$ cat config.mk
export PLATFORM = ihp-sg13g2
export DESIGN_NAME = mux4_scan
export DESIGN_NICKNAME = d
export VERILOG_FILES = /design/src/rtl/mux4_scan.sv
export SDC_FILE = /design/constraint.sdc
export NUM_CORES = 1
export LEC_CHECK = 0
export ABC_AREA = 1
export BUFFER_PORTS_ARGS = -buffer_cell sg13g2_buf_2
export CAP_MARGIN = 25
export CELL_PAD_IN_SITES_DETAIL_PLACEMENT = 0
export CELL_PAD_IN_SITES_GLOBAL_PLACEMENT = 1
export CORE_MARGIN = 20
export CORE_UTILIZATION = 46
export CTS_BUF_LIST = sg13g2_buf_8
export DETAILED_ROUTE_END_ITERATION = 7
export PLACE_DENSITY = 0.94
export SLEW_MARGIN = 5
export SYNTH_ARGS = -nofsm -noshare
export SYNTH_HDL_FRONTEND = slang
export SYNTH_SLANG_ARGS = --single-unit
export TNS_END_PERCENT = 20
$ cat constraint.sdc
create_clock -name clk -period 1.1 [get_ports clk]
set_input_delay 0.22 -clock clk [delete_from_list [all_inputs] [get_ports clk]]
set_output_delay 0.22 -clock clk [all_outputs]
set_load 0.02 [all_outputs]
$ cat src/rtl/mux4_scan.sv
// mux4_scan: sequencer for a 4:1 bit mux. Steps the select through
// channels a, b, c, d, holds each select for SETTLE cycles, samples the
// mux output at the end of each hold and presents the packed 4-bit word
// downstream with a valid/ready handshake.
// Optional build macro MUX4_SCAN_CONT_EN: a start seen on the handshake
// edge in DONE launches the next scan directly, without passing through IDLE.
module mux4_scan #(
  parameter int unsigned SETTLE = 1
) (
  input  logic       clk,
  input  logic       reset,
  input  logic       start,
  output logic [1:0] sel,
  input  logic       mux_in,
  output logic [3:0] data,
  output logic       valid,
  input  logic       ready,
  output logic       busy
);

  typedef enum logic [1:0] {
    S_IDLE,
    S_SETTLE,
    S_DONE
  } state_t;

  localparam logic [3:0] CNT_LAST = 4'(SETTLE - 1);

  state_t     state, state_n;
  logic [1:0] ch, ch_n;
  logic [3:0] cnt, cnt_n;
  logic [3:0] work, work_n;
  logic [1:0] sel_n;
  logic [3:0] data_n;
  logic       valid_n;
  logic       busy_n;

  // Channel index to mux select: a=00, b=10, c=01, d=11 (bit-reversed index).
  function automatic logic [1:0] enc(input logic [1:0] c);
    return {c[0], c[1]};
  endfunction

  // State and output registers; reset aborts any scan in flight.
  always_ff @(posedge clk or posedge reset) begin
    if (reset) begin
      state <= S_IDLE;
      ch    <= '0;
      cnt   <= '0;
      work  <= '0;
      sel   <= '0;
      data  <= '0;
      valid <= 1'b0;
      busy  <= 1'b0;
    end else begin
      state <= state_n;
      ch    <= ch_n;
      cnt   <= cnt_n;
      work  <= work_n;
      sel   <= sel_n;
      data  <= data_n;
      valid <= valid_n;
      busy  <= busy_n;
    end
  end

  // Next-state and next-output logic; every register holds by default.
  always_comb begin
    state_n = state;
    ch_n    = ch;
    cnt_n   = cnt;
    work_n  = work;
    sel_n   = sel;
    data_n  = data;
    valid_n = valid;
    busy_n  = busy;
    case (state)
      S_IDLE: begin
        if (start) begin
          state_n = S_SETTLE;
          ch_n    = '0;
          sel_n   = enc(2'd0);
          cnt_n   = '0;
          work_n  = '0;
          busy_n  = 1'b1;
        end
      end
      S_SETTLE: begin
        if (cnt == CNT_LAST) begin
          cnt_n      = '0;
          work_n[ch] = mux_in;
          if (ch != 2'd3) begin
            ch_n  = ch + 2'd1;
            sel_n = enc(ch + 2'd1);
          end else begin
            // Last channel: its bit goes straight into the output word on
            // the same edge it is captured.
            data_n  = {mux_in, work[2:0]};
            valid_n = 1'b1;
            busy_n  = 1'b0;
            state_n = S_DONE;
          end
        end else begin
          cnt_n = cnt + 4'd1;
        end
      end
      S_DONE: begin
        if (ready) begin
          valid_n = 1'b0;
`ifdef MUX4_SCAN_CONT_EN
          if (start) begin
            state_n = S_SETTLE;
            ch_n    = '0;
            sel_n   = enc(2'd0);
            cnt_n   = '0;
            work_n  = '0;
            busy_n  = 1'b1;
          end else begin
            state_n = S_IDLE;
            sel_n   = '0;
          end
`else
          state_n = S_IDLE;
          sel_n   = '0;
`endif
        end
      end
      default: begin
        state_n = S_IDLE;
        sel_n   = '0;
        valid_n = 1'b0;
        busy_n  = 1'b0;
      end
    endcase
  end

endmodule

==> summary.txt <==
STA
  – Max Slew Vio Count: 0
  – Max-fanout violation count: 0
  – Worst slew pin tran: 213 ps
  – Fin Setup TNS: 0 ps
  – Hold Vio Cnt, Final: 0
  – Slew HR: 91.5%
  – Period utilization: 89.7%
  – Final setup vio count: 0
  – Fin worst setup slack: 113 ps
  – Fmax: 1010 MHz
  – RSZ-0062 raised after global routing: false
  – Final Skew: 1.78 ps
  – Min cycle time layout: 987 ps

GRT
  – Metal3 Use GR: 6.62%
  – First-pass GRT wire length: 4.63 mm
  – Vias in the first global route: 796
  – Metal4 Use GR: 0%
  – GR peak layer: Metal2
  – Largest net degree at the start of global routing: 9
  – Total track usage: 4.21%
  – Initial antenna violation count: 0
  – GR Util Metal2: 10.8%
  – Grt total ovfl: 0

Clock network
  – # clock sinks: 19
  – Htree depth: 2
  – Post-CTS Resized: 0
  – Later-pin clock latency in the skew report: 140 ps
  – Clock Path Buffers: 2
  – Clk root buf: buf_8
  – Worst-path clk slew: 20 ps
  – Post-CTS Setup Bufs: 0
  – Cts-stage hold buffer count: 0
  – Number of buffers created by CTS: 5
  – CTS tree: built

Synth
  – Yosys warnings: 1
  – Post-Syn Nets: 125
  – Mapped Avg Cell Area: 14.8 um^2
  – Synth Cell Area: 1770 um^2
  – Cell taking the most area after synthesis: dfrbpq_1
  – FF+latch count, synth: 19
  – Synth top area share: 52.6%
  – Number of unique standard cell types used by synthesis: 18
  – Top cells by area, synth: dfrbpq_1 (53%), nand2_1 (15%), nand3_1 (7.7%)
  – Post-Synthesis Cells: 120
  – Seq/Total Area, Yosys: 52.6%

Cells and area
  – Share of post-route cells with drive strength above 1: 19.9%
  – Fin area: 1990 um^2
  – Nets: 147
  – Diodes inserted: 0
  – Fillers: 199
  – Area grow syn2layout: 12.4%
  – Fin util: 57.1%
  – Fin cells: 141

Die
  – Tapcells inserted: 0
  – Die height: 102 um
  – Die width: 102 um
  – Site Rows: 15
  – Ports: 13
  – CORE AREA: 3480 um^2
  – Die Area: 10400 um^2
  – Starting Density: 50.8%

Setup path
  – Critical path fanouts, max: 7
  – Critical path data required time: 1120 ps
  – Worst Setup Start Kind: flip-flop
  – Setup Crit Path Kind: reg -> reg
  – CP Data Arrival Time: 1010 ps
  – FF-to-FF setup slack: 110 ps
  – Endpoint class of the critical path: flip-flop

Placed design
  – Placed wire-length estimate: 2.22 mm
  – Setup WS pre-CTS: 125 ps
  – Placed cell area: 1870 um^2
  – Port bufs: 12
  – Placed cells: 135
  – Placer Congestion: 0.511

Pwr
  – Net Switching: 0.659 mW
  – Switching Fraction: 25.9%
  – Leakage Power: 103 nW
  – Clock group share of total power: 20.1%
  – Part of the power in registers: 56.1%
  – Max VDD drop: 4.43 mV
  – PD cells: 1280 nW/um^2
  – Logic pwr share: 23.8%
  – Internal: 1.89 mW

Routing
  – Routed wl Metal3: 1.24 mm
  – Metal2 WL: 1.51 mm
  – Drt initial violations: 46
  – Routed vias/inst: 5.76
  – DR WL/cell: 19.9 um
  – Detailed-route DRC error count: 0
  – Detailed Route WL: 2.81 mm
  – Routed Antenna Nets: 0
  – Metal4 WL: 62 um
  – Number of iterations in the first detailed-routing pass: 4
  – Vias after detailed routing: 812

Hold path
  – Hold/Removal Path Class: in -> reg

Run status
  – Status: complete, no violations

Job
  – Max Cap Viol: 0
-- power groups by stage --
stage / clock network, mW / logic [mW] / registers (mW)
6_report: 0.512 / 0.606 / 1.43
5_1_grt: 0.547 / 0.689 / 1.45
4_1_cts: 0.522 / 0.613 / 1.43
3_5_place_dp: 0 / 0.609 / 1.44
3_3_place_gp: 0 / 0.592 / 1.42
2_1_floorplan: 0 / 0.386 / 1.47
-- cell usage in the layout, fill, tap and decap left out, types with 2 or more instances in the layout --
master	synthesis	layout
nand2_1	36	36
nand2_2	4	4
a21oi_1	2	2
nor3_1	2	2
buf_8	2	5
buf_2	0	15
nor2_1	9	9
inv_1	14	15
dfrbpq_1	19	19
o21ai_1	9	9
buf_1	0	3
nand3_1	15	15
-- synth_stat cells --
cell type	count
nand2b_2	1
inv_1	14
nand2_2	4
or2_1	1
a21oi_1	2
o21ai_1	9
a21oi_2	1
nand3_1	15
buf_4	1
inv_4	1
buf_8	2
nand2_1	36
dfrbpq_1	19
nor2_2	1
nor2_1	9
nor2b_1	1
nand2b_1	1
nor3_1	2
-- sequential cells by signal (all words and copies together) (netlist names) --
name and flops:
ch 2, valid 1, data 4, cnt 4
busy 1, state 2, work 3, sel 2
-- final timing paths --
| kind | from | endpoint | cells past startpoint |
|---|---|---|---|
| max in group asynchronous | reset | valid | 3 |
| worst max-delay path | cnt[0] | work[2] | 7 |
| worst min-delay path | mux_in | data[3] | 3 |
| worst max register to register | cnt[0] | work[2] | 7 |
| min in group asynchronous | reset | data[3] | 2 |
| worst min register to register | data[3] | data[3] | 2 |
-- worst max-delay path: stages, from the launching register on --
cell and delay, ps:
dfrbpq_1 190, nor2_1 140, nand2_2 90, nand2_2 80
buf_1 160, nand3_1 110, nand2_1 50, nand2_1 40
-- cell type report --
cell class	count	area, um^2	area share, %
timing repair buffer	18	158	7.93
sequential	19	931	46.8
clock inverter	1	5.44	0.273
inverter	15	87.1	4.38
multi-input combinational	83	691	34.7
clock buffer	5	118	5.93
-- logic make-up (layout without fill, tap and decap cells) --
kind of cell	count (synthesis)	after routing	share of synthesized area [%]
AND/OR/NAND/NOR	71	71	32.6
flip-flops	19	19	52.6
AO/OA/AOI/OAI	12	12	6.45
buffers and inverters	18	39	8.40
-- through the flow --
step / total power [mW] / hold WS, ps
finish: 2.54 / 260
CTS: 2.56 / 258
global route: 2.69 / 274
floorplan: 1.86 / 266
detailed placement: 2.05 / 282
global placement: 2.02 / 275
-- layer usage --
layer   vias to the layer above  part of all wire (%)
Metal5                        -                     0
Metal4                        0                   2.2
Metal3                       11                    44
Metal2                      367                    54
Metal1                      434                     -
No activity file was read; power rests on OpenSTA's default activity.
